Note: the PDK is modified. The flow below ran on ASAP7 with modified .lib files, in which the cells' delays, pin capacitances and power were randomly rescaled. The results are therefore not those of the original ASAP7. The other PDK files (.lef, .gds, wire RC) are unchanged.

==> config.mk <==
export PLATFORM = asap7
export DESIGN_NAME = store_buffer
export DESIGN_NICKNAME = d
export VERILOG_FILES = /design/src/rtl/store_buffer_pkg.sv /design/src/rtl/store_buffer_merge.sv /design/src/rtl/store_buffer.sv
export SDC_FILE = /design/constraint.sdc
export NUM_CORES = 1
export LEC_CHECK = 0
export BC_NLDM_LIB_FILES = /design/modified/asap7sc7p5t_AO_RVT_FF_nldm_211120.lib /design/modified/asap7sc7p5t_INVBUF_RVT_FF_nldm_220122.lib /design/modified/asap7sc7p5t_OA_RVT_FF_nldm_211120.lib /design/modified/asap7sc7p5t_SIMPLE_RVT_FF_nldm_211120.lib /design/modified/asap7sc7p5t_SEQ_RVT_FF_nldm_220123.lib
export BUFFER_PORTS_ARGS = -buffer_cell BUFx2_ASAP7_75t_R
export CAP_MARGIN = 20
export CORE_AREA = 1 1 28.3 28.5
export CORNER = BC
export DETAILED_ROUTE_END_ITERATION = 10
export DIE_AREA = 0 0 29.3 29.5
export PLACE_DENSITY = 0.83
export SLEW_MARGIN = 20
export SYNTH_ARGS = -nofsm -noshare
export SYNTH_HDL_FRONTEND = slang
export SYNTH_SLANG_ARGS = --single-unit
==> constraint.sdc <==
# times in ps, capacitances in fF
create_clock -name clk -period 520 [get_ports clk]
set_input_delay 26 -clock clk [delete_from_list [all_inputs] [get_ports clk]]
set_output_delay 26 -clock clk [all_outputs]
set_load 1 [all_outputs]
==> src/rtl/store_buffer_pkg.sv <==
// -----------------------------------------------------------------------------
// store_buffer_pkg
// Shared definitions for the committed-store buffer and its load-merge logic.
//   SB_DEPTH   : default number of buffered stores
//   LANES      : byte lanes per 32-bit word
//   LANE_W     : bits per byte lane
//   sb_entry_t : one buffered store {word address, byte enables, data, pc}
// -----------------------------------------------------------------------------
package store_buffer_pkg;

  localparam int SB_DEPTH = 4;
  localparam int LANES    = 4;
  localparam int LANE_W   = 8;

  typedef struct packed {
    logic [29:0] addr_w;  // word address (byte address bits [31:2])
    logic [3:0]  be;      // bit i enables byte lane i
    logic [31:0] wdata;   // lane-aligned store data
    logic [31:0] pc;      // pc of the store, for the memory write log
  } sb_entry_t;

endpackage

==> src/rtl/store_buffer_merge.sv <==
// -----------------------------------------------------------------------------
// sb_merge
// Purely combinational load-forwarding merge. For every byte lane the valid
// entries are scanned oldest to youngest; the youngest entry whose word
// address matches the load and whose byte enable is set supplies that lane,
// otherwise the lane comes from the memory read data.
// Ports:
//   entries_i  : entry storage array
//   rd_ptr_i   : index of the oldest entry
//   count_i    : number of valid entries
//   ld_addr_i  : load byte address
//   dm_rdata_i : combinational memory read data for ld_addr_i
//   ld_data_o  : merged load data
//   ld_hit_o   : at least one lane was supplied by the buffer
// -----------------------------------------------------------------------------
module sb_merge
  import store_buffer_pkg::*;
#(
  parameter int DEPTH = SB_DEPTH,
  localparam int PTR_W = $clog2(DEPTH),
  localparam int CNT_W = PTR_W + 1
) (
  input  sb_entry_t        entries_i [DEPTH],
  input  logic [PTR_W-1:0] rd_ptr_i,
  input  logic [CNT_W-1:0] count_i,
  input  logic [31:0]      ld_addr_i,
  input  logic [31:0]      dm_rdata_i,
  output logic [31:0]      ld_data_o,
  output logic             ld_hit_o
);

  logic [LANES-1:0] lane_hit;

  // Byte offset does not select lanes; the whole word is merged.
  logic unused_ld_lo;
  assign unused_ld_lo = ^ld_addr_i[1:0];

  for (genvar gi = 0; gi < LANES; gi++) begin : g_lane
    logic [LANE_W-1:0] lane_data;
    logic              lane_src_buf;
    logic [PTR_W-1:0]  idx;

    always_comb begin
      lane_data    = dm_rdata_i[gi*LANE_W +: LANE_W];
      lane_src_buf = 1'b0;
      idx          = '0;
      // Walking oldest to youngest lets later matches overwrite earlier ones,
      // so the youngest matching store wins.
      for (int i = 0; i < DEPTH; i++) begin
        idx = rd_ptr_i + PTR_W'(i);
        if ((CNT_W'(i) < count_i) &&
            (entries_i[idx].addr_w == ld_addr_i[31:2]) &&
            entries_i[idx].be[gi]) begin
          lane_data    = entries_i[idx].wdata[gi*LANE_W +: LANE_W];
          lane_src_buf = 1'b1;
        end
      end
    end

    assign ld_data_o[gi*LANE_W +: LANE_W] = lane_data;
    assign lane_hit[gi]                   = lane_src_buf;
  end

  assign ld_hit_o = |lane_hit;

endmodule

==> src/rtl/store_buffer.sv <==
// -----------------------------------------------------------------------------
// store_buffer
// FIFO of committed stores between the MEM stage and the data memory. Accepts
// one store per cycle, drains the oldest store per cycle when the memory write
// port is free, and forwards buffered bytes to loads.
// Ports:
//   clk, reset             : clock, asynchronous active-low reset
//   st_valid/st_ready      : store push handshake (ready = count < DEPTH)
//   st_addr/st_be/st_wdata/st_pc : store payload
//   drain_en               : memory write port free this cycle
//   dm_we/dm_addr/dm_be/dm_wdata/dm_pc : oldest entry toward the data memory
//   ld_addr/dm_rdata       : load address and raw memory read data
//   ld_data/ld_hit         : merged load data and buffer-hit flag
//   empty                  : no stores pending
// -----------------------------------------------------------------------------
module store_buffer
  import store_buffer_pkg::*;
#(
  parameter int DEPTH = SB_DEPTH,
  localparam int PTR_W = $clog2(DEPTH),
  localparam int CNT_W = PTR_W + 1
) (
  input  logic        clk,
  input  logic        reset,
  input  logic        st_valid,
  output logic        st_ready,
  input  logic [31:0] st_addr,
  input  logic [3:0]  st_be,
  input  logic [31:0] st_wdata,
  input  logic [31:0] st_pc,
  input  logic        drain_en,
  output logic        dm_we,
  output logic [31:0] dm_addr,
  output logic [3:0]  dm_be,
  output logic [31:0] dm_wdata,
  output logic [31:0] dm_pc,
  input  logic [31:0] ld_addr,
  input  logic [31:0] dm_rdata,
  output logic [31:0] ld_data,
  output logic        ld_hit,
  output logic        empty
);

  sb_entry_t        entries_q [DEPTH];
  logic [PTR_W-1:0] rd_ptr_q, rd_ptr_d;
  logic [PTR_W-1:0] wr_ptr_q, wr_ptr_d;
  logic [CNT_W-1:0] count_q, count_d;
  logic             push, pop;
  sb_entry_t        head;

  // Byte offset is dropped on store; the entry holds a word address.
  logic unused_st_lo;
  assign unused_st_lo = ^st_addr[1:0];

  // Ready depends only on registered count: a full buffer never accepts a
  // push in the same cycle it pops.
  assign st_ready = (count_q < CNT_W'(DEPTH));
  assign empty    = (count_q == '0);
  assign push     = st_valid && st_ready;
  assign pop      = drain_en && !empty;
  assign dm_we    = pop;

  assign head     = entries_q[rd_ptr_q];
  assign dm_addr  = {head.addr_w, 2'b00};
  assign dm_be    = head.be;
  assign dm_wdata = head.wdata;
  assign dm_pc    = head.pc;

  always_comb begin
    rd_ptr_d = rd_ptr_q;
    wr_ptr_d = wr_ptr_q;
    count_d  = count_q;
    if (push) wr_ptr_d = wr_ptr_q + 1'b1;
    if (pop)  rd_ptr_d = rd_ptr_q + 1'b1;
    case ({push, pop})
      2'b10:   count_d = count_q + 1'b1;
      2'b01:   count_d = count_q - 1'b1;
      default: count_d = count_q;
    endcase
  end

  always_ff @(posedge clk or negedge reset) begin
    if (!reset) begin
      rd_ptr_q <= '0;
      wr_ptr_q <= '0;
      count_q  <= '0;
      for (int i = 0; i < DEPTH; i++) entries_q[i] <= '0;
    end else begin
      rd_ptr_q <= rd_ptr_d;
      wr_ptr_q <= wr_ptr_d;
      count_q  <= count_d;
      if (push) begin
        entries_q[wr_ptr_q] <= '{addr_w: st_addr[31:2], be: st_be,
                                 wdata: st_wdata, pc: st_pc};
      end
    end
  end

  // The entry being popped still participates (its write lands at the edge);
  // a store pushed this cycle is not yet in count_q and so does not.
  sb_merge #(.DEPTH(DEPTH)) u_merge (
    .entries_i  (entries_q),
    .rd_ptr_i   (rd_ptr_q),
    .count_i    (count_q),
    .ld_addr_i  (ld_addr),
    .dm_rdata_i (dm_rdata),
    .ld_data_o  (ld_data),
    .ld_hit_o   (ld_hit)
  );

endmodule

==> asap7_excerpts/config.mk <==
# Excerpt of asap7/config.mk
# The design's config.mk overrides what is set with ?=.
export DONT_USE_CELLS          = *x1p*_ASAP7* *xp*_ASAP7*
export DONT_USE_CELLS          += SDF* ICG*
export MIN_ROUTING_LAYER       ?= M2
export MIN_CLK_ROUTING_LAYER   ?= M4
export MAX_ROUTING_LAYER       ?= M7
==> asap7_excerpts/tech.lef <==
# Excerpt of asap7/lef/asap7_tech_1x_201209.lef
LAYER M2
  TYPE ROUTING ;
  DIRECTION HORIZONTAL ;
  WIDTH 0.018 ;
  PITCH 0.045 0.036 ;
END M2
LAYER M3
  TYPE ROUTING ;
  DIRECTION VERTICAL ;
  PITCH 0.036 ;
  WIDTH 0.018 ;
END M3
LAYER M4
  TYPE ROUTING ;
  DIRECTION HORIZONTAL ;
  PITCH 0.048 ;
  WIDTH 0.024 ;
END M4
LAYER M5
  TYPE ROUTING ;
  DIRECTION VERTICAL ;
  PITCH 0.048 ;
  WIDTH 0.024 ;
END M5
LAYER M6
  TYPE ROUTING ;
  DIRECTION HORIZONTAL ;
  PITCH 0.064 ;
  WIDTH 0.032 ;
END M6
LAYER M7
  TYPE ROUTING ;
  DIRECTION VERTICAL ;
  PITCH 0.064 ;
  WIDTH 0.032 ;
  TYPE ROUTING ;
  DIRECTION VERTICAL ;
END M7
# Excerpt of asap7/lef/asap7sc7p5t_28_R_1x_220121a.lef
SITE asap7sc7p5t
  CLASS CORE ;
  SIZE 0.054 BY 0.270 ;
END asap7sc7p5t
==> asap7_excerpts/setRC.tcl <==
# Excerpt of asap7/setRC.tcl
# kohm/um and fF/um, for estimates until the routed wires are extracted.
set_layer_rc -layer M2 -resistance 4.62311E-02 -capacitance 1.84542E-01
set_layer_rc -layer M3 -resistance 3.63251E-02 -capacitance 1.53955E-01
set_layer_rc -layer M4 -resistance 2.03083E-02 -capacitance 1.89434E-01
set_layer_rc -layer M5 -resistance 1.93005E-02 -capacitance 1.71593E-01
set_layer_rc -layer M6 -resistance 1.18619E-02 -capacitance 1.76146E-01
set_layer_rc -layer M7 -resistance 1.25311E-02 -capacitance 1.47030E-01
set_wire_rc -signal -resistance 3.23151E-02 -capacitance 1.73323E-01
set_wire_rc -clock -resistance 5.13971E-02 -capacitance 1.44549E-01
==> asap7_excerpts/modified/cells.lib <==
/* modified .lib: these are not the original PDK's values */
/* An excerpt, not the whole library; the values are the modified ones that the flow read. Cells:
   for some kinds of gate, the type with the most instances after synthesis of the first run. Some
   cells of the worst setup path after synthesis of the first run are included. Some of that path's
   arcs have their delay table, with only the index points near the path's slews and loads. Where
   several tables fit an arc's edges, the slowest sets its delay; tables that set no delay on this
   path are left out. The other tables are samples, cut to their first index points. All files have
   the units and conditions of the first. Everything else is left out. */
/* /design/modified/asap7sc7p5t_AO_RVT_FF_nldm_211120.lib (modified) */
library (asap7sc7p5t_AO_RVT_FF_nldm_211120) {
  delay_model : table_lookup;
  capacitive_load_unit (1,ff);
  leakage_power_unit : "1pW";
  time_unit : "1ps";
  voltage_unit : "1V";
  nom_voltage : 0.77;
  lu_table_template (delay_template_7x7_x1) {
    variable_1 : input_net_transition;
    variable_2 : total_output_net_capacitance;
  }
  power_lut_template (power_template_7x7_x1) {
    variable_1 : input_transition_time;
    variable_2 : total_output_net_capacitance;
  }
  cell (AO21x1_ASAP7_75t_R) {
    area : 0.08748;
    leakage_power () {
      value : 54.13;
    }
    pin (Y) {
      direction : output;
      function : "(A1 * A2) + (B)";
      max_capacitance : 46.08;
      internal_power () {
        related_pin : "B";
        when : "(!A1 * !A2)";
        rise_power (power_template_7x7_x1) {
          index_1 ("5, 10");
          index_2 ("0.72, 1.44, 2.88");
          values ( \
            "0.102142, 0.106947, 0.111114", \
            "0.0972372, 0.101191, 0.105504" \
          );
        }
      }
    }
    pin (A1) {
      direction : input;
      capacitance : 0.589008;
      rise_capacitance : 0.589008;
      fall_capacitance : 0.581017;
    }
    pin (A2) {
      direction : input;
      capacitance : 0.602464;
      rise_capacitance : 0.602464;
      fall_capacitance : 0.602301;
    }
    pin (B) {
      direction : input;
      capacitance : 0.60274;
      rise_capacitance : 0.595477;
      fall_capacitance : 0.60274;
    }
  }
  cell (AOI21x1_ASAP7_75t_R) {
    area : 0.11664;
    pin (Y) {
      direction : output;
      function : "(!A1 * !B) + (!A2 * !B)";
      max_capacitance : 23.04;
      timing () {
        related_pin : "B";
        timing_sense : negative_unate;
        timing_type : combinational;
        when : "(A1 * !A2)";
        cell_rise (delay_template_7x7_x1) {
          index_1 ("20, 40, 80");
          index_2 ("0.36, 0.72, 1.44");
          values ( \
            "12.1403, 13.7332, 16.6256", \
            "15.5309, 17.5831, 21.3851", \
            "20.142, 22.8348, 27.6329" \
          );
        }
      }
    }
    pin (A1) {
      direction : input;
      capacitance : 1.1778;
      rise_capacitance : 1.16212;
      fall_capacitance : 1.1778;
    }
    pin (A2) {
      direction : input;
      capacitance : 1.03528;
      rise_capacitance : 1.0344;
      fall_capacitance : 1.03528;
    }
    pin (B) {
      direction : input;
      capacitance : 1.17954;
      rise_capacitance : 1.17954;
      fall_capacitance : 1.17717;
    }
  }
}
/* /design/modified/asap7sc7p5t_INVBUF_RVT_FF_nldm_220122.lib (modified) */
library (asap7sc7p5t_INVBUF_RVT_FF_nldm_211120) {
  lu_table_template (delay_template_7x7_x1) {
    variable_1 : input_net_transition;
    variable_2 : total_output_net_capacitance;
  }
  cell (BUFx2_ASAP7_75t_R) {
    area : 0.0729;
    leakage_power () {
      value : 75.6714;
    }
    pin (Y) {
      direction : output;
      function : "A";
      max_capacitance : 92.16;
      timing () {
        related_pin : "A";
        timing_sense : positive_unate;
        timing_type : combinational;
        cell_rise (delay_template_7x7_x1) {
          index_1 ("20, 40");
          index_2 ("1.44, 2.88, 5.76, 11.52");
          values ( \
            "15.568, 17.6542, 21.379, 28.4383", \
            "18.9441, 21.0974, 24.8345, 31.9612" \
          );
        }
      }
    }
    pin (A) {
      direction : input;
      capacitance : 0.698221;
      rise_capacitance : 0.698221;
      fall_capacitance : 0.697814;
    }
  }
  cell (INVx1_ASAP7_75t_R) {
    area : 0.04374;
    leakage_power () {
      value : 14.025;
    }
    pin (Y) {
      direction : output;
      function : "!A";
      max_capacitance : 46.08;
    }
    pin (A) {
      direction : input;
      capacitance : 0.847808;
      rise_capacitance : 0.847761;
      fall_capacitance : 0.847808;
    }
  }
  cell (INVx3_ASAP7_75t_R) {
    area : 0.0729;
    pin (Y) {
      direction : output;
      function : "!A";
      max_capacitance : 92.16;
      timing () {
        related_pin : "A";
        timing_sense : negative_unate;
        timing_type : combinational;
        cell_rise (delay_template_7x7_x1) {
          index_1 ("40, 80");
          index_2 ("1.44, 2.88, 5.76");
          values ( \
            "11.5823, 15.3198, 21.1069", \
            "15.6409, 20.5706, 28.3916" \
          );
        }
      }
    }
    pin (A) {
      direction : input;
      capacitance : 2.42972;
      rise_capacitance : 2.42875;
      fall_capacitance : 2.42972;
    }
  }
}
/* /design/modified/asap7sc7p5t_OA_RVT_FF_nldm_211120.lib (modified) */
library (asap7sc7p5t_OA_RVT_FF_nldm_211120) {
  lu_table_template (delay_template_7x7_x1) {
    variable_1 : input_net_transition;
    variable_2 : total_output_net_capacitance;
  }
  cell (OA211x2_ASAP7_75t_R) {
    area : 0.11664;
    leakage_power () {
      value : 78.0077;
    }
    pin (Y) {
      direction : output;
      function : "(A1 * B * C) + (A2 * B * C)";
      max_capacitance : 92.16;
      timing () {
        related_pin : "C";
        timing_sense : positive_unate;
        timing_type : combinational;
        when : "(A1 * A2 * B)";
        cell_fall (delay_template_7x7_x1) {
          index_1 ("5, 10, 20");
          index_2 ("1.44, 2.88");
          values ( \
            "31.2153, 34.5553", \
            "32.9712, 36.3265", \
            "36.744, 40.105" \
          );
        }
      }
    }
    pin (A1) {
      direction : input;
      capacitance : 0.790102;
      rise_capacitance : 0.783493;
      fall_capacitance : 0.790102;
    }
    pin (A2) {
      direction : input;
      capacitance : 0.832812;
      rise_capacitance : 0.832298;
      fall_capacitance : 0.832812;
    }
    pin (B) {
      direction : input;
      capacitance : 0.638045;
      rise_capacitance : 0.638045;
      fall_capacitance : 0.628225;
    }
    pin (C) {
      direction : input;
      capacitance : 0.653001;
      rise_capacitance : 0.653001;
      fall_capacitance : 0.641147;
    }
  }
}
/* /design/modified/asap7sc7p5t_SIMPLE_RVT_FF_nldm_211120.lib (modified) */
library (asap7sc7p5t_SIMPLE_RVT_FF_nldm_250407) {
  lu_table_template (delay_template_7x7) {
    variable_1 : input_net_transition;
    variable_2 : total_output_net_capacitance;
  }
  power_lut_template (power_template_7x7) {
    variable_1 : input_transition_time;
    variable_2 : total_output_net_capacitance;
  }
  cell (AND2x2_ASAP7_75t_R) {
    area : 0.08748;
    cell_leakage_power : 80.4228;
    leakage_power () {
      value : 80.4228;
    }
    pin (Y) {
      direction : output;
      function : "(A * B)";
      max_capacitance : 92.16;
    }
    pin (A) {
      direction : input;
      capacitance : 0.650356;
      rise_capacitance : 0.650356;
      fall_capacitance : 0.637371;
    }
    pin (B) {
      direction : input;
      capacitance : 0.663563;
      rise_capacitance : 0.66256;
      fall_capacitance : 0.663563;
    }
  }
  cell (AND4x2_ASAP7_75t_R) {
    area : 0.11664;
    pin (Y) {
      direction : output;
      function : "(A * B * C * D)";
      max_capacitance : 92.16;
      timing () {
        related_pin : "A";
        timing_sense : positive_unate;
        timing_type : combinational;
        cell_rise (delay_template_7x7) {
          index_1 ("5, 10, 20, 40");
          index_2 ("5.76, 11.52, 23.04");
          values ( \
            "45.421, 57.9918, 80.4804", \
            "47.063, 59.6386, 82.131", \
            "50.7329, 63.2867, 85.8052", \
            "57.6398, 70.2192, 92.7476" \
          );
        }
      }
    }
    pin (A) {
      direction : input;
      capacitance : 0.755375;
      rise_capacitance : 0.754133;
      fall_capacitance : 0.755375;
    }
    pin (B) {
      direction : input;
      capacitance : 0.705688;
      rise_capacitance : 0.705688;
      fall_capacitance : 0.693123;
    }
    pin (C) {
      direction : input;
      capacitance : 0.703072;
      rise_capacitance : 0.703072;
      fall_capacitance : 0.6901;
    }
    pin (D) {
      direction : input;
      capacitance : 0.723463;
      rise_capacitance : 0.723463;
      fall_capacitance : 0.709402;
    }
  }
  cell (NAND2x1_ASAP7_75t_R) {
    area : 0.08748;
    cell_leakage_power : 40.1625;
    leakage_power () {
      value : 40.1625;
    }
    pin (Y) {
      direction : output;
      function : "(!A) + (!B)";
      max_capacitance : 46.08;
    }
    pin (A) {
      direction : input;
      capacitance : 1.41346;
      rise_capacitance : 1.41346;
      fall_capacitance : 1.36936;
    }
    pin (B) {
      direction : input;
      capacitance : 1.41552;
      rise_capacitance : 1.41341;
      fall_capacitance : 1.41552;
    }
  }
  cell (NAND3x1_ASAP7_75t_R) {
    area : 0.16038;
    pin (Y) {
      direction : output;
      function : "(!A) + (!B) + (!C)";
      max_capacitance : 46.08;
      timing () {
        related_pin : "B";
        timing_sense : negative_unate;
        timing_type : combinational;
        cell_fall (delay_template_7x7) {
          index_1 ("10, 20, 40");
          index_2 ("0.72, 1.44");
          values ( \
            "8.50146, 10.3585", \
            "9.87011, 12.023", \
            "11.4958, 14.2499" \
          );
        }
      }
    }
    pin (A) {
      direction : input;
      capacitance : 1.86109;
      rise_capacitance : 1.85531;
      fall_capacitance : 1.86109;
    }
    pin (B) {
      direction : input;
      capacitance : 1.81037;
      rise_capacitance : 1.81037;
      fall_capacitance : 1.75157;
    }
    pin (C) {
      direction : input;
      capacitance : 1.74677;
      rise_capacitance : 1.74677;
      fall_capacitance : 1.68166;
    }
  }
  cell (NOR2x1_ASAP7_75t_R) {
    area : 0.08748;
    cell_leakage_power : 22.019;
    leakage_power () {
      value : 22.019;
    }
    pin (Y) {
      direction : output;
      function : "(!A * !B)";
      max_capacitance : 46.08;
      timing () {
        related_pin : "A";
        timing_sense : negative_unate;
        timing_type : combinational;
        cell_rise (delay_template_7x7) {
          index_1 ("5, 10, 20");
          index_2 ("0.72, 1.44");
          values ( \
            "9.67885, 12.3736", \
            "11.4174, 14.1981", \
            "13.6572, 16.9726" \
          );
        }
      }
      internal_power () {
        related_pin : "B";
        rise_power (power_template_7x7) {
          index_1 ("5, 10, 20");
          index_2 ("0.72, 1.44");
          values ( \
            "0.65271, 0.667794", \
            "0.635939, 0.648449", \
            "0.632976, 0.639323" \
          );
        }
      }
    }
    pin (A) {
      direction : input;
      capacitance : 1.14391;
      rise_capacitance : 1.10539;
      fall_capacitance : 1.14391;
    }
    pin (B) {
      direction : input;
      capacitance : 1.1594;
      rise_capacitance : 1.1594;
      fall_capacitance : 1.15734;
    }
  }
  cell (OR2x2_ASAP7_75t_R) {
    area : 0.08748;
    cell_leakage_power : 59.8074;
    leakage_power () {
      value : 59.8074;
    }
    pin (Y) {
      direction : output;
      function : "(A) + (B)";
      max_capacitance : 92.16;
      timing () {
        related_pin : "A";
        timing_sense : positive_unate;
        timing_type : combinational;
        cell_rise (delay_template_7x7) {
          index_1 ("5, 10");
          index_2 ("1.44, 2.88");
          values ( \
            "13.4267, 15.6407", \
            "14.8937, 17.102" \
          );
        }
      }
    }
    pin (A) {
      direction : input;
      capacitance : 0.786543;
      rise_capacitance : 0.76927;
      fall_capacitance : 0.786543;
    }
    pin (B) {
      direction : input;
      capacitance : 0.783698;
      rise_capacitance : 0.783698;
      fall_capacitance : 0.782915;
    }
  }
  cell (TIEHIx1_ASAP7_75t_R) {
    area : 0.04374;
    cell_leakage_power : 0.631338;
    leakage_power () {
      value : 0.631338;
    }
    pin (H) {
      direction : output;
      function : "1";
    }
  }
  cell (XNOR2x2_ASAP7_75t_R) {
    area : 0.16038;
    cell_leakage_power : 125.036;
    leakage_power () {
      value : 125.036;
    }
    pin (Y) {
      direction : output;
      function : "(A * B) + (!A * !B)";
      max_capacitance : 92.16;
      timing () {
        related_pin : "A";
        timing_sense : non_unate;
        timing_type : combinational;
        cell_rise (delay_template_7x7) {
          index_1 ("5, 10");
          index_2 ("1.44, 2.88");
          values ( \
            "25.0897, 27.8333", \
            "26.4877, 29.2378" \
          );
        }
      }
    }
    pin (A) {
      direction : input;
      capacitance : 1.24458;
      rise_capacitance : 1.2372;
      fall_capacitance : 1.24458;
    }
    pin (B) {
      direction : input;
      capacitance : 1.16649;
      rise_capacitance : 1.16649;
      fall_capacitance : 1.05595;
    }
  }
}
/* /design/modified/asap7sc7p5t_SEQ_RVT_FF_nldm_220123.lib (modified) */
library (asap7sc7p5t_SEQ_RVT_FF_nldm_220123) {
  lu_table_template (delay_template_7x7) {
    variable_1 : input_net_transition;
    variable_2 : total_output_net_capacitance;
  }
  power_lut_template (passive_power_template_7x1) {
    variable_1 : input_transition_time;
  }
  cell (DFFASRHQNx1_ASAP7_75t_R) {
    area : 0.37908;
    leakage_power () {
      value : 129.656;
    }
    pin (QN) {
      direction : output;
      function : "IQN";
      max_capacitance : 46.08;
      timing () {
        related_pin : "CLK";
        timing_sense : non_unate;
        timing_type : rising_edge;
        cell_fall (delay_template_7x7) {
          index_1 ("5, 10");
          index_2 ("2.88, 5.76, 11.52, 23.04");
          values ( \
            "48.6269, 58.6455, 74.8027, 103.645", \
            "50.2263, 60.2419, 76.3985, 105.216" \
          );
        }
      }
    }
    pin (CLK) {
      direction : input;
      capacitance : 0.69435;
      rise_capacitance : 0.69435;
      fall_capacitance : 0.694082;
      internal_power () {
        when : "(!D * !RESETN * !SETN * !QN)";
        rise_power (passive_power_template_7x1) {
          index_1 ("5, 10");
          values ( \
            "0.284325, 0.280211" \
          );
        }
      }
    }
    pin (D) {
      direction : input;
      capacitance : 0.860332;
      rise_capacitance : 0.860332;
      fall_capacitance : 0.856305;
    }
    pin (RESETN) {
      direction : input;
      capacitance : 1.10801;
      rise_capacitance : 1.10801;
      fall_capacitance : 1.10442;
    }
    pin (SETN) {
      direction : input;
      capacitance : 1.60695;
      rise_capacitance : 1.60371;
      fall_capacitance : 1.60695;
    }
    ff (IQN,IQNN) {
      clear : "!SETN";
      clocked_on : "CLK";
      next_state : "!D";
      preset : "!RESETN";
    }
  }
}
Results with the modified .lib:
* After elaboration in Yosys (flattened, before gate mapping)
Cells that the tools add are included.
Widths: inputs -> output; s select.
** Cells by class
- Equal/unequal tests :: 6
- Reduce and logical (&&, ||, !) cells :: 27
- Mux-type cells :: 48
- Order comparisons :: 11
- Bitwise gates (word level) :: 5
- Add/sub/neg operators :: 6
** Operator list (count)
- $mux 98 :: 9
- $bmux 98 s2 :: 4
- $bwmux 392 :: 1
- $demux 98 s2 :: 1
- $mux 8 :: 16
- $eq 30x30->1 :: 4
- $logic_and 1x1->1 :: 23
- $mux 1 :: 16
- $ge 3x3->1 const B :: 5
- $not 2->3 :: 5
- $lt 1x3->1 const A :: 2
- $lt 2x3->1 const A :: 2
- $pmux 3 s2 :: 1
- $add 2x1->2 const B :: 2
- $add 2x2->2 const B :: 2
- $reduce_or 4->1 :: 1
- $add 3x1->3 const B :: 1
- $logic_not 3->1 :: 1
- $lt 3x1->1 const B :: 1
- $lt 3x3->1 const B :: 1
- $sub 3x1->3 const B :: 1
- $eq 2x1->1 const B :: 1
- $eq 2x2->1 const B :: 1
- $reduce_bool 2->1 :: 1
- $logic_not 1->1 :: 1
** Storage, ports and cells
- Logic and storage cells :: 122
- Register bits :: 399
- Bits of input ports :: 168

* Depth between registers and ports, before layout
Gate-level depths: netlist of the first run.
- Depth after elaboration :: 12
- Mapped depth :: 16
- Gate-level depth less buffers :: 11

* Hierarchy
From an unflattened synthesis of the first run, not the netlist that was laid out.
** Unflattened totals
- Cells, all modules :: 4236
- Area total of the unflattened synthesis :: 509.906 um2
** By module, submodules not included
- store_buffer :: instances 1, area an instance 301.310 um2, sequential area each 151.253 um2, cells each 2264
- sb_merge :: instances 1, area an instance 208.596 um2, sequential area each 0.000 um2, cells each 1972

* Worst setup path before layout of the first run
No wires, ideal clock.
- Kind :: register -> output
- Start :: register rd_ptr_q[1]
- End :: output port ld_data[4]
- Data required time :: 494.0 ps
- Path buffers :: 3
- Arrival :: 408.2 ps
- Stages on the path, launching flop included :: 14
- Slack :: 85.8 ps
- Path through :: DFFASRHQNx1 > INVx3 > BUFx2 > BUFx2 > AOI211x1 > AOI21x1 > AND5x1 > AND5x1 > AND4x2 > BUFx2 > AO32x1 > AO21x1 > NAND3x1 > OA211x2
** Between the ends
- Longest elaborated chain between the ends :: 11
- Elaborated cells between the ends (all ways) :: 35
- Classes of those cells :: add/sub: 3; eq/ne: 4; mux: 16; bitwise: 4; reduce/logical: 8
** Ends and longest elaborated chain
- from (decl) :: line store_buffer.sv:45 : logic [PTR_W-1:0] rd_ptr_q, rd_ptr_d;
- from (signal assigned) :: line store_buffer.sv:89 : rd_ptr_q <= rd_ptr_d;
- $add 2x1->2 / $not 2->3 (equally long branches)
- $not 2->3 (implied by the code) / $bmux 98 s2 (equally long branches) :: line store_buffer_merge.sv:52, store_buffer_merge.sv:53, store_buffer_merge.sv:54
- $bmux 98 s2 / $mux 98 (equally long branches) :: line store_buffer_merge.sv:52, store_buffer_merge.sv:53, store_buffer_merge.sv:54
- $mux 98 (implied by the code) :: line store_buffer_merge.sv:52 : (entries_i[idx].addr_w == ld_addr_i[31:2]) &&
- $mux 98 / $eq 30x30->1 (equally long branches)
- $eq 30x30->1 / $logic_and 1x1->1 (equally long branches) :: line store_buffer_merge.sv:52, store_buffer_merge.sv:51
- $logic_and 1x1->1, on equally long branches :: line store_buffer_merge.sv:51, store_buffer_merge.sv:52
- $logic_and 1x1->1 / $mux 8 (equally long branches) :: line store_buffer_merge.sv:52, store_buffer_merge.sv:51
- $mux 8 (2 in a row) :: line store_buffer_merge.sv:51 : if ((CNT_W'(i) < count_i) &&
- $mux 8 (*) :: line store_buffer_merge.sv:51
- to (decl) :: line store_buffer.sv:39 : output logic [31:0] ld_data,
Every way passes the cells marked *; elsewhere a longest branch is shown, timed or not. The select of a mux whose other input is x is not followed.

* Final worst setup path of the first run
- Start :: register rd_ptr_q[0]
- End :: output port ld_data[28]
Same word-level chain as after synthesis.

* Use of the excerpt's cells after synthesis of the first run
** Instances and area
- AO21x1 :: count 733, total area 64.123 um2
- NOR2x1 :: count 476, total area 41.640 um2
- DFFASRHQNx1 :: count 399, total area 151.253 um2
- AND2x2 :: count 261, total area 22.832 um2
- BUFx2 :: count 259, total area 18.881 um2
- NAND2x1 :: count 226, total area 19.770 um2
- INVx1 :: count 217, total area 9.492 um2
- OA211x2 :: count 192, total area 22.395 um2
- OR2x2 :: count 121, total area 10.585 um2
- AOI21x1 :: count 87, total area 10.148 um2
- XNOR2x2 :: count 70, total area 11.227 um2
- NAND3x1 :: count 35, total area 5.613 um2
- AND4x2 :: count 3, total area 0.350 um2
- INVx3 :: count 1, total area 0.073 um2
- TIEHIx1 :: count 1, total area 0.044 um2
- types not in the excerpt (31) :: count 490, total area 61.192 um2
- total :: count 3571, total area 449.618 um2

* Cell delays on the worst setup path before layout of the first run
No wires, ideal clock.
** Launch
- Kind :: register -> output
- Clock arrival at the launching flip-flop :: 0.0 ps
** Arc by arc
- DFFASRHQNx1 :: arc CLK -> QN, edge in and out rise -> fall, input transition 0.0 ps, fanout 4, load capacitance 6.49 fF, arc delay 59.1 ps, arrival at the output 59.1 ps
- INVx3 :: arc A -> Y, edge in and out fall -> rise, input transition 45.5 ps, fanout 8, load capacitance 5.66 fF, arc delay 21.9 ps, arrival at the output 81.0 ps
- BUFx2 :: arc A -> Y, edge in and out rise -> rise, input transition 26.8 ps, fanout 10, load capacitance 6.77 fF, arc delay 23.8 ps, arrival at the output 104.8 ps
- BUFx2 :: arc A -> Y, edge in and out rise -> rise, input transition 21.2 ps, fanout 10, load capacitance 8.35 fF, arc delay 24.8 ps, arrival at the output 129.5 ps
- AOI211x1 :: arc A2 -> Y, edge in and out rise -> fall, input transition 25.2 ps, fanout 1, load capacitance 1.18 fF, arc delay 23.0 ps, arrival at the output 152.6 ps
- AOI21x1 :: arc B -> Y, edge in and out fall -> rise, input transition 28.2 ps, fanout 1, load capacitance 0.60 fF, arc delay 14.7 ps, arrival at the output 167.3 ps
- AND5x1 :: arc C -> Y, edge in and out rise -> rise, input transition 17.1 ps, fanout 1, load capacitance 0.60 fF, arc delay 41.6 ps, arrival at the output 208.9 ps
- AND5x1 :: arc C -> Y, edge in and out rise -> rise, input transition 16.3 ps, fanout 1, load capacitance 0.75 fF, arc delay 42.0 ps, arrival at the output 250.9 ps
- AND4x2 :: arc A -> Y, edge in and out rise -> rise, input transition 17.5 ps, fanout 8, load capacitance 6.45 fF, arc delay 51.3 ps, arrival at the output 302.3 ps
- BUFx2 :: arc A -> Y, edge in and out rise -> rise, input transition 38.0 ps, fanout 10, load capacitance 4.29 fF, arc delay 22.6 ps, arrival at the output 324.9 ps
- AO32x1 :: arc B1 -> Y, edge in and out rise -> rise, input transition 15.0 ps, fanout 1, load capacitance 0.60 fF, arc delay 23.0 ps, arrival at the output 347.9 ps
- AO21x1 :: arc B -> Y, edge in and out rise -> rise, input transition 11.5 ps, fanout 1, load capacitance 1.81 fF, arc delay 18.3 ps, arrival at the output 366.2 ps
- NAND3x1 :: arc B -> Y, edge in and out rise -> fall, input transition 17.3 ps, fanout 1, load capacitance 0.64 fF, arc delay 9.3 ps, arrival at the output 375.5 ps
- OA211x2 :: arc C -> Y, edge in and out fall -> fall, input transition 11.9 ps, fanout 1, load capacitance 1.00 fF, arc delay 32.7 ps, arrival at the output 408.2 ps
** At the end point
- Arrival :: 408.2 ps
- Data required time :: 494.0 ps
- Slack :: 85.8 ps

Results with the modified .lib:
==> results.tsv, run 1 <==
metric	value	unit
routed wire length	11900	um
Synth Instances	3571	
global-route wire length before repair	17800	um
Largest stage delay, worst path	60	ps
WP buf/inv	5	
# diodes	0	
most frequent cells in the layout	BUFx2, AO21x1, NOR2x1, DFFASRHQNx1, TIEHIx1	
Psw	0.00537	W
via count	37600	
Layout Area Growth over Synthesis	19.3	%
Post-Syn Area	450	sq um
fin crit share	107	%
max frequency	1.81	GHz
most common cell after layout, fill and taps aside	BUFx2	
Yosys reg bits	399	
via/cell ratio	7.72	
Leakage	207	nW
post-DP HPWL	8210	um
# fillers	3769	
share of post-route cells with drive strength above 1	38.7	%
combinational fraction of design power	70.4	%
reg-to-reg setup timing slack	190	ps
Port Buffers	297	
Req. time, crit path	494	ps
Die Area	864	sq um
root buf cell	BUFx8	
CP arrival	528	ps
Reg power frac	22.4	%
R2R depth	6	
Initial DRC Count	1079	
Crit Path Category	flip-flop to primary output	
Initial Util	60.5	%
clock sink count	399	
mean routed wirelength per cell	2.44	um
crit-path max FO	37	
vias in the first global route	33100	
Avg Inst Size Synth	0.126	sq um
HP Class	input port to async pin	
Sw Share	48.4	%
Hold WS	-2.53	ps
Die Span Y	29.5	um
GRT Total Usage	15.9	%
Final Hold Fails	3	
RSZ-0062 raised after global routing	true	
post-synthesis sequential area ratio	33.6	%
nets@finish	4768	
clk_skew	9.28	ps
worst vdd ir	8.98	mV
Seq. cell area	151	sq um
Max Slew Vio Count	0	
reg2reg end	entries_q[220]	
post-synthesis cell type count	46	
largest net degree at the start of global routing	110	
critical path's slowest cell	OA211x2	
Skew-Pair Late Insertion Delay	72	ps
Cell Count, Final, Fillers Out	4866	
Tot Pwr	0.0111	W
yosys warns	1	
Worst R2R Start	wr_ptr_q[0]	
part of the power in the clock network	7.3	%
# setup viols final	32	
failing checks	hold timing, setup timing	
CP Launch Type	flip-flop	
DRC Markers	0	
placed cell area	485	sq um
first-pass iteration count of the detailed router	4	
crit-path leading delay family	compound AO/OA/AOI/OAI gates	
die width	29.3	um
Synth Flop Type	DFFASRHQNx1	
final setup margin	-34.0	ps
most used cell, CP	OA211x2	
clock tree from TritonCTS	built	
Core Area	744	sq um
cell-internal power	0.00574	W
max-cap violations	0	
cell-by-cell trace of the critical path	BUFx3 -> INVx3 -> BUFx6f -> OA211x2 -> OR3x1 -> AOI22x1 -> AND5x1 -> AND4x2 -> BUFx6f -> NAND2x2 -> OA211x2 -> AO211x2 -> OA211x2 -> BUFx3	
Top Ports	304	
Worst slew margin	17.8	%
fin area	536	sq um
status	finished, violations left	
Slew @ Worst Pin	263	ps
clock buffer count from CTS	21	
fraction of registers with async set/reset	100	%
CTS Buffer Depth	3	
crit path time final	554	ps
dpl cells	4330	
critical path endpoint category	primary output	
Reg clk slew, reported paths	20	ps
Row Count	101	
total gr overflow	0	
pwr/cell area	20700	nW/um^2
# H-tree levels	1	
Final Wtd Congestion	0.683	
remaining antenna violation count after routing	0	
area of the multi-input gates	268	sq um
## per-layer routing
| layer | wire, um | track usage [%] | part of all wire [%] |
|---|---|---|---|
| M7 | 6 | 0.0712 | 0.051 |
| M2 | 3800 | 38.5 | 32 |
| M3 | 5730 | 32.0 | 48 |
| M6 | 9 | 0 | 0.076 |
| M5 | 342 | 2.73 | 2.9 |
| M4 | 1990 | 4.53 | 17 |
## worst reg2reg max path, delay by kind of cell (launching register included)
family                 cells  stage delay [ps]
DFF                        1               55
buffers and inverters      3               74
and+or+nand+nor            2              169
AOI/OAI and AO/OA          1               26
## timing repair
item                       in CTS  in global routing
hold buffers                  420                  0
hold endpoints to repair      501                  0
resized for setup              89                 40
setup buffers                  35                 31
setup endpoints to repair      33                 33
gates cloned                    8                  6
pin swaps                      46                 33
## power by group through the flow
stage / Combinational, W / Clock (W) / Sequential (W)
floorplan: 0.00626 / 0 / 0.00240
global placement: 0.00710 / 0 / 0.00248
detailed placement: 0.00716 / 0 / 0.00249
CTS: 0.00756 / 0.000807 / 0.00247
global route: 0.00808 / 0.000836 / 0.00252
finish: 0.00782 / 0.000809 / 0.00249
## through the flow
step | setup TNS, ps | util, % | worst slack, ps
6_report | -884 | 72.1 | -34.0
4_1_cts | -406 | 71.4 | -15.4
2_1_floorplan | 0 | - | 85.8
5_1_grt | -967 | 72.1 | -36.6
3_3_place_gp | 0 | 65.2 | 20.8
3_5_place_dp | 0 | 65.2 | 19.8
## flip-flops by register name, indices dropped and copies added, names as in the netlist
register,count
count_q,3
entries_q,392
rd_ptr_q,2
wr_ptr_q,2
## cells by family (layout without fill, tap and decap cells)
kind of cell              count (synthesis)  in the layout  synth area share [%]
buffers and inverters                   511           1154                  7.18
AOI/OAI and AO/OA                      1303           1303                  30.2
other                                     2            401                0.0195
and+or+nand+nor                        1266           1266                  25.7
DFF                                     399            399                  33.6
xor gates and xnor gates                 90             90                  3.21
## Yosys cell counts, drive strengths merged, types with 35 or more instances
| cell type | number | share of area [%] |
|---|---|---|
| INV | 219 | 2.1 |
| AND2 | 261 | 5.1 |
| NAND2 | 228 | 4.5 |
| AO21 | 734 | 14 |
| OA211 | 192 | 5.0 |
| DFFASRHQN | 399 | 34 |
| NAND3 | 35 | 1.2 |
| OA21 | 73 | 1.7 |
| XNOR2 | 70 | 2.5 |
| OAI21 | 69 | 1.8 |
| OR2 | 121 | 2.4 |
| OR3 | 45 | 0.89 |
| NOR2 | 478 | 9.3 |
| BUF | 292 | 5.0 |
| AOI21 | 87 | 2.3 |
## how the worst max path moves through the flow
stage | from | cells past startpoint | to | slack [ps]
after floorplan | rd_ptr_q[1] | 13 | ld_data[4] | 86
after global placement | rd_ptr_q[1] | 14 | ld_data[15] | 21
after detailed placement | rd_ptr_q[1] | 14 | ld_data[15] | 20
after CTS | rd_ptr_q[1] | 14 | ld_data[30] | -15
after global routing | rd_ptr_q[0] | 14 | ld_data[28] | -37
final | rd_ptr_q[0] | 14 | ld_data[28] | -34
## cell type report
| type | instances | share of cell area [%] |
|---|---|---|
| Multi-Input combinational cell | 2659 | 50.0 |
| Sequential cell | 399 | 28.2 |
| Timing Repair Buffer | 896 | 13.8 |
| Tie cell | 401 | 3.27 |
| Inverter | 219 | 1.83 |
| Tap cell | 253 | 1.38 |
| Clock buffer | 31 | 1.34 |
| Clock inverter | 5 | 0.0979 |
| Timing Repair inverter | 3 | 0.0734 |
Note: power is estimated with default switching activity, not from simulation.
==> run 2: changes to the inputs <==
- HOLD_SLACK_MARGIN: not set -> 2.0
Results with the modified .lib:
==> run 2 against run 1 <==
Highest routed layer unchanged. Critical endpoint unchanged. Register-to-register slack better by 2 ps. Clock skew decreased by 1.2 ps. Die area did not move. Sequential power about the same. Critical path depth unchanged. First-iteration DRC count shrank 7.1%. Via count grew 0.50%. Setup slack improved by 7.9 ps. Non-clock buffer count is 25 higher. The flow finishes with violations (setup timing). Core utilization grew 0.34 points. Routed wire length up 0.95%. Count of clock-buffer cells in the layout did not move.
==> results.tsv, run 2 (synthesis results as in run 1) <==
metric	value	unit	change
die width	29.3	um	unchanged
# diodes	0		unchanged
max FFs per register	392		unchanged
Leakage	209	nW	+0.78%
area of the multi-input gates	268	sq um	about the same
clock buffer count from CTS	21		unchanged
CP Launch Type	flip-flop		
fin area	539	sq um	+0.47%
GRT Total Usage	16.0	%	+0.10 points
nets@finish	4793		+0.52%
CTS Buffer Depth	3		unchanged
pre-CTS WS	19.8	ps	unchanged
clk_skew	8.10	ps	-1.18 ps
routed wire length	12000	um	+0.95%
fin crit share	105	%	-1.5 points
final setup margin	-26.1	ps	+7.87 ps
Largest stage delay, worst path	59	ps	about the same
global-route wire length before repair	18000	um	+0.71%
RSZ-0062 raised after global routing	true		
Regs by FF count	entries_q (392), count_q (3)		
part of the power in the clock network	7.2	%	about the same
Die Area	864	sq um	unchanged
Reg with most FFs	entries_q		
failing checks	setup timing		
Reg clk slew, reported paths	19	ps	about the same
most common cell after layout, fill and taps aside	BUFx2		
crit path time final	546	ps	-7.88 ps
placed cell area	485	sq um	unchanged
max-cap violations	0		unchanged
post-DP HPWL	8210	um	unchanged
Die Span Y	29.5	um	unchanged
Sw Share	48.4	%	about the same
Row Count	101		unchanged
Final Wtd Congestion	0.683		unchanged
root buf cell	BUFx8		
share of post-route cells with drive strength above 1	39.0	%	+0.40 points
status	finished, violations left		
clock tree from TritonCTS	built		
combinational fraction of design power	70.4	%	about the same
critical path's slowest cell	OA211x2		
Max Slew Vio Count	0		unchanged
# setup viols final	32		unchanged
Seq. cell area	151	sq um	unchanged
Top Ports	304		unchanged
Slew @ Worst Pin	252	ps	-10.7 ps
largest net degree at the start of global routing	110		unchanged
worst vdd ir	8.70	mV	-3.2%
dpl cells	4330		unchanged
vias in the first global route	33300		+0.70%
remaining antenna violation count after routing	0		unchanged
Reg power frac	22.3	%	about the same
cell-by-cell trace of the critical path	BUFx3 -> INVx3 -> BUFx6f -> OA211x2 -> OR3x1 -> AOI22x1 -> AND5x1 -> AND4x2 -> BUFx6f -> NAND2x2 -> OA211x2 -> AO211x2 -> OA211x2 -> BUFx3		
DRC Markers	0		unchanged
most used cell, CP	OA211x2		
first-pass iteration count of the detailed router	4		unchanged
Psw	0.00539	W	+0.24%
CP arrival	520	ps	-8 ps
Core Area	744	sq um	unchanged
Final Hold Fails	0		-3
via count	37800		+0.50%
pwr/cell area	20700	nW/um^2	-0.25%
via/cell ratio	7.72		about the same
clock sink count	399		unchanged
mean routed wirelength per cell	2.45	um	+0.44%
Crit Path Category	flip-flop to primary output		
Cell Count, Final, Fillers Out	4891		+0.51%
# H-tree levels	1		unchanged
Port Buffers	297		unchanged
Worst slew margin	21.2	%	+3.3 points
# fillers	3739		-0.80%
Skew-Pair Late Insertion Delay	70	ps	about the same
crit-path max FO	37		unchanged
Initial DRC Count	1002		-7.1%
Fin Setup TNS	-681	ps	+203 ps
Tot Pwr	0.0111	W	+0.22%
max frequency	1.83	GHz	+1.4%
most frequent cells in the layout	BUFx2, AO21x1, NOR2x1, DFFASRHQNx1, TIEHIx1		
total gr overflow	0		unchanged
Req. time, crit path	494	ps	about the same
HP Class	input port to flip-flop		
Layout Area Growth over Synthesis	19.8	%	
critical path endpoint category	primary output		
Initial Util	60.5	%	unchanged
cell-internal power	0.00575	W	+0.21%
## run 2: power by group through the flow
stage,Combinational (W),Clock [W],Sequential [W]
4_1_cts,0.00756,0.000807,0.00247
3_3_place_gp,0.00710,0,0.00248
5_1_grt,0.00810,0.000836,0.00252
2_1_floorplan,0.00626,0,0.00240
3_5_place_dp,0.00716,0,0.00249
6_report,0.00784,0.000807,0.00249
## run 2: path summary, 6_finish.rpt
| check | start | endpoint | cells past startpoint | slack, ps |
|---|---|---|---|---|
| min | st_wdata[21] | entries_q[53] | 5 | 5 |
| max | rd_ptr_q[0] | ld_data[28] | 14 | -26 |
| max reg2reg | wr_ptr_q[0] | entries_q[267] | 6 | 192 |
| min reg2reg | entries_q[27] | entries_q[27] | 2 | 64 |
| min in group asynchronous | reset | entries_q[299] | 6 | 9 |
| max in group asynchronous | reset | entries_q[170] | 7 | 401 |
## run 2: timing repair
action                                  4_1_cts  5_1_grt
hold endpoints to repair                    512       11
pin swaps                                    46       42
cloned                                        8        6
hold buffers                                440        2
setup buffers                                35       32
gates resized for setup                      89       43
endpoints found under the setup margin       33       33
## run 2: per-layer routing
metal,wire length (um),global-route usage (%),up-vias
M3,5770,32.3,3268
M2,3800,38.5,20300
M7,6,0.0712,-
M5,371,2.94,12
M4,2020,4.56,317
M1,-,-,13900
M6,17,0,2
## run 2: through the flow
step | hold WS [ps] | util, %
after floorplan | 8.42 | -
after global placement | 46.7 | 65.2
after detailed placement | 46.8 | 65.2
after CTS | 2.09 | 71.6
after global routing | 2.68 | 72.4
final | 5.31 | 72.4
## run 2: critical path, delay by kind of cell (launching register included)
family	cells	cell delay [ps]
simple gates	4	131
buf+inv	5	79
compound gates	5	169
flops	1	43
## run 2: cell type report
cell class	instances	area share, %
inverters	219	1.82
tie cells	401	3.26
well taps	253	1.37
repair buffers	921	14.2
clock buffers	31	1.33
clock inverters	5	0.0974
flip-flops and latches	399	28.1
repair inverters	3	0.0731
multi-input cells	2659	49.8
==> run 3: changes to the inputs <==
- GPL_TIMING_DRIVEN: not set -> 0
- SKIP_LAST_GASP: not set -> 1
Results with the modified .lib:
==> run 3 against run 2 <==
The run still ends with setup timing unresolved. Highest routed layer unchanged. Final area rose by 2.1%. Total power up 5.0%. Maximum frequency increased by 0.21%. Die area unchanged. Final cell count up 3.1%. Clock power about the same. First-iteration DRC count rose by 32%. Critical path depth increased by 3. Critical endpoint is now ld_data[2]. Non-clock buffer count grew 153. Core utilization rose by 1.6 points. Hold slack got worse by 1.7 ps.
==> results.tsv, run 3 (synthesis results as in run 1) <==
metric	value	unit	change
clk_skew	7.15	ps	-0.955 ps
Reg with most FFs	entries_q		
first-pass iteration count of the detailed router	6		+2
DR WL M4	3570	um	+77%
routed wire length	15900	um	+33%
Layout Area Growth over Synthesis	22.4	%	
Top Ports	304		unchanged
via count	42600		+13%
max-cap violations	0		unchanged
Core Area	744	sq um	unchanged
Initial DRC Count	1324		+32%
clock buffer count from CTS	21		unchanged
reg-to-reg setup timing slack	123	ps	-70 ps
Worst R2R Start	rd_ptr_q[1]		
pre-CTS WS	6.16	ps	-13.6 ps
root buf cell	BUFx8		
mean routed wirelength per cell	3.15	um	+29%
die width	29.3	um	unchanged
HP Class	input port to async pin		
WP buf/inv	7		+2
placed cell area	497	sq um	+2.6%
# H-tree levels	1		unchanged
crit path time final	545	ps	-1.13 ps
Final Wtd Congestion	0.749		+9.6%
CP arrival	519	ps	about the same
crit-path max FO	6		-84%
# diodes	0		unchanged
Port Buffers	283		-4.7%
Regs by FF count	entries_q (392), count_q (3)		
Crit Path Category	flip-flop to primary output		
largest net degree at the start of global routing	77		-30%
worst vdd ir	7.97	mV	-8.4%
GRT Total Usage	21.1	%	+5.2 points
critical path endpoint category	primary output		
Skew-Pair Late Insertion Delay	70	ps	about the same
Highest Signal Layer	M7		
area of the multi-input gates	268	sq um	about the same
cell-by-cell trace of the critical path	BUFx6f -> BUFx4f -> AND2x2 -> AO21x1 -> BUFx3 -> AOI22x1 -> AND5x1 -> AND5x1 -> AND4x2 -> BUFx6f -> BUFx3 -> BUFx4f -> AO32x1 -> AO21x1 -> NAND3x1 -> OA211x2 -> BUFx2		
most frequent cells in the layout	BUFx2, AO21x1, NOR2x1, DFFASRHQNx1, TIEHIx1		
Max Slew Vio Count	0		unchanged
max frequency	1.84	GHz	+0.21%
Row Count	101		unchanged
Initial Util	60.5	%	unchanged
Die Area	864	sq um	unchanged
R2R depth	13		+7
most common cell after layout, fill and taps aside	BUFx2		
Final Hold Fails	0		unchanged
final setup margin	-25.0	ps	+1.13 ps
max FFs per register	392		unchanged
Largest stage delay, worst path	46	ps	-13 ps
fin area	550	sq um	+2.1%
nets@finish	4943		+3.1%
DRT M2 WL	4250	um	+12%
post-DP HPWL	11500	um	+40%
share of post-route cells with drive strength above 1	41.2	%	+2.2 points
M3 routed WL	7320	um	+27%
status	finished, violations left		
vias in the first global route	36500		+9.5%
DRC Markers	0		unchanged
Core Util, Final	74.0	%	+1.6 points
global-route wire length before repair	22300	um	+24%
clock sink count	399		unchanged
remaining antenna violation count after routing	0		unchanged
# setup viols final	33		+3.1%
CP Launch Type	flip-flop		
RSZ-0062 raised after global routing	true		
Slew @ Worst Pin	243	ps	-8.88 ps
Req. time, crit path	494	ps	about the same
fin crit share	105	%	-0.22 points
Seq. cell area	151	sq um	unchanged
reg2reg end	rd_ptr_q[1]		
Leakage	215	nW	+3.3%
# fillers	3845		+2.8%
Reg clk slew, reported paths	17	ps	-2 ps
crit-path leading delay family	simple AND/OR/NAND/NOR gates		
Worst slew margin	24.0	%	+2.8 points
Die Span Y	29.5	um	unchanged
critical path's slowest cell	DFFASRHQNx1		
failing checks	setup timing		
via/cell ratio	8.45		+9.5%
Crit. path cell count	17		+3
total gr overflow	0		unchanged
pwr/cell area	21200	nW/um^2	+2.8%
CP Launch Point	rd_ptr_q[1]		
CTS Buffer Depth	3		unchanged
clock tree from TritonCTS	built		
Critical Path End	ld_data[2]		
[run 3: changes by cell type in the layout (fill, tap and decap cells not counted), moves of 11 or more]
| cell | previous run | this run |
|---|---|---|
| AND2x2 | 245 | 256 |
| AND2x4 | 16 | 5 |
| BUFx2 | 738 | 885 |
| BUFx4f | 9 | 24 |
| BUFx6f | 46 | 30 |
[run 3: metrics by stage]
| step | hold slack, ps | setup TNS [ps] | power [W] | instances |
|---|---|---|---|---|
| after floorplan | 8.42 | 0 | 0.00866 | 3970 |
| after global placement | 46.8 | -40651 | 0.0100 | 4506 |
| after detailed placement | 32.6 | 0 | 0.0101 | 4511 |
| after CTS | 2.03 | -182 | 0.0113 | 5009 |
| after global routing | 2.68 | -679 | 0.0119 | 5042 |
| final | 3.61 | -579 | 0.0117 | 5042 |
[run 3: layout make-up]
class,count,area share [%]
multi-input combinational,2659,48.7
sequential,399,27.5
timing repair buffer,783,11.2
buffer,291,4.82
tie,401,3.19
inverter,219,1.76
tap,253,1.34
clock buffer,28,1.26
clock inverter,9,0.172
[run 3: routing by layer]
layer	global-route usage [%]	up-vias
M4	10.3	724
M3	41.4	5672
M1	-	14200
M5	4.99	66
M2	47.3	21900
M7	0.188	-
M6	0.0567	7
[run 3: worst min-delay path by stage]
stage	slack, ps	endpoint	cells after the start	from
after floorplan	8	count_q[0]	0	reset
after CTS	2	entries_q[26]	5	st_pc[26]
after detailed placement	33	entries_q[107]	1	reset
after global routing	3	entries_q[109]	5	reset
final	4	entries_q[107]	5	reset
after global placement	47	entries_q[290]	2	st_addr[28]
[run 3: repair_timing]
action	CTS	global route
pin swaps	75	24
setup buffers	57	23
resized for setup	189	24
hold buffers	400	4
endpoints found under the setup margin	79	61
cloned	5	4
hold endpoints to repair	454	4
[run 3: worst register-to-register path, stage delays in order, from the launching register on]
cell and delay (ps):
DFFASRHQNx1 46, BUFx6f 20, BUFx12f 19, BUFx12f 16, BUFx12f 15, BUFx6f 18, BUFx3 23, BUFx2 33
BUFx2 35, BUFx2 32, BUFx2 32, BUFx3 31, BUFx2 32, XNOR2x2 34
[run 3: power by group]
part,internal [W],switching [W]
combinational,0.00376,0.00459
sequential,0.00176,0.000774
clock,0.000286,0.000521
total,0.00581,0.00589
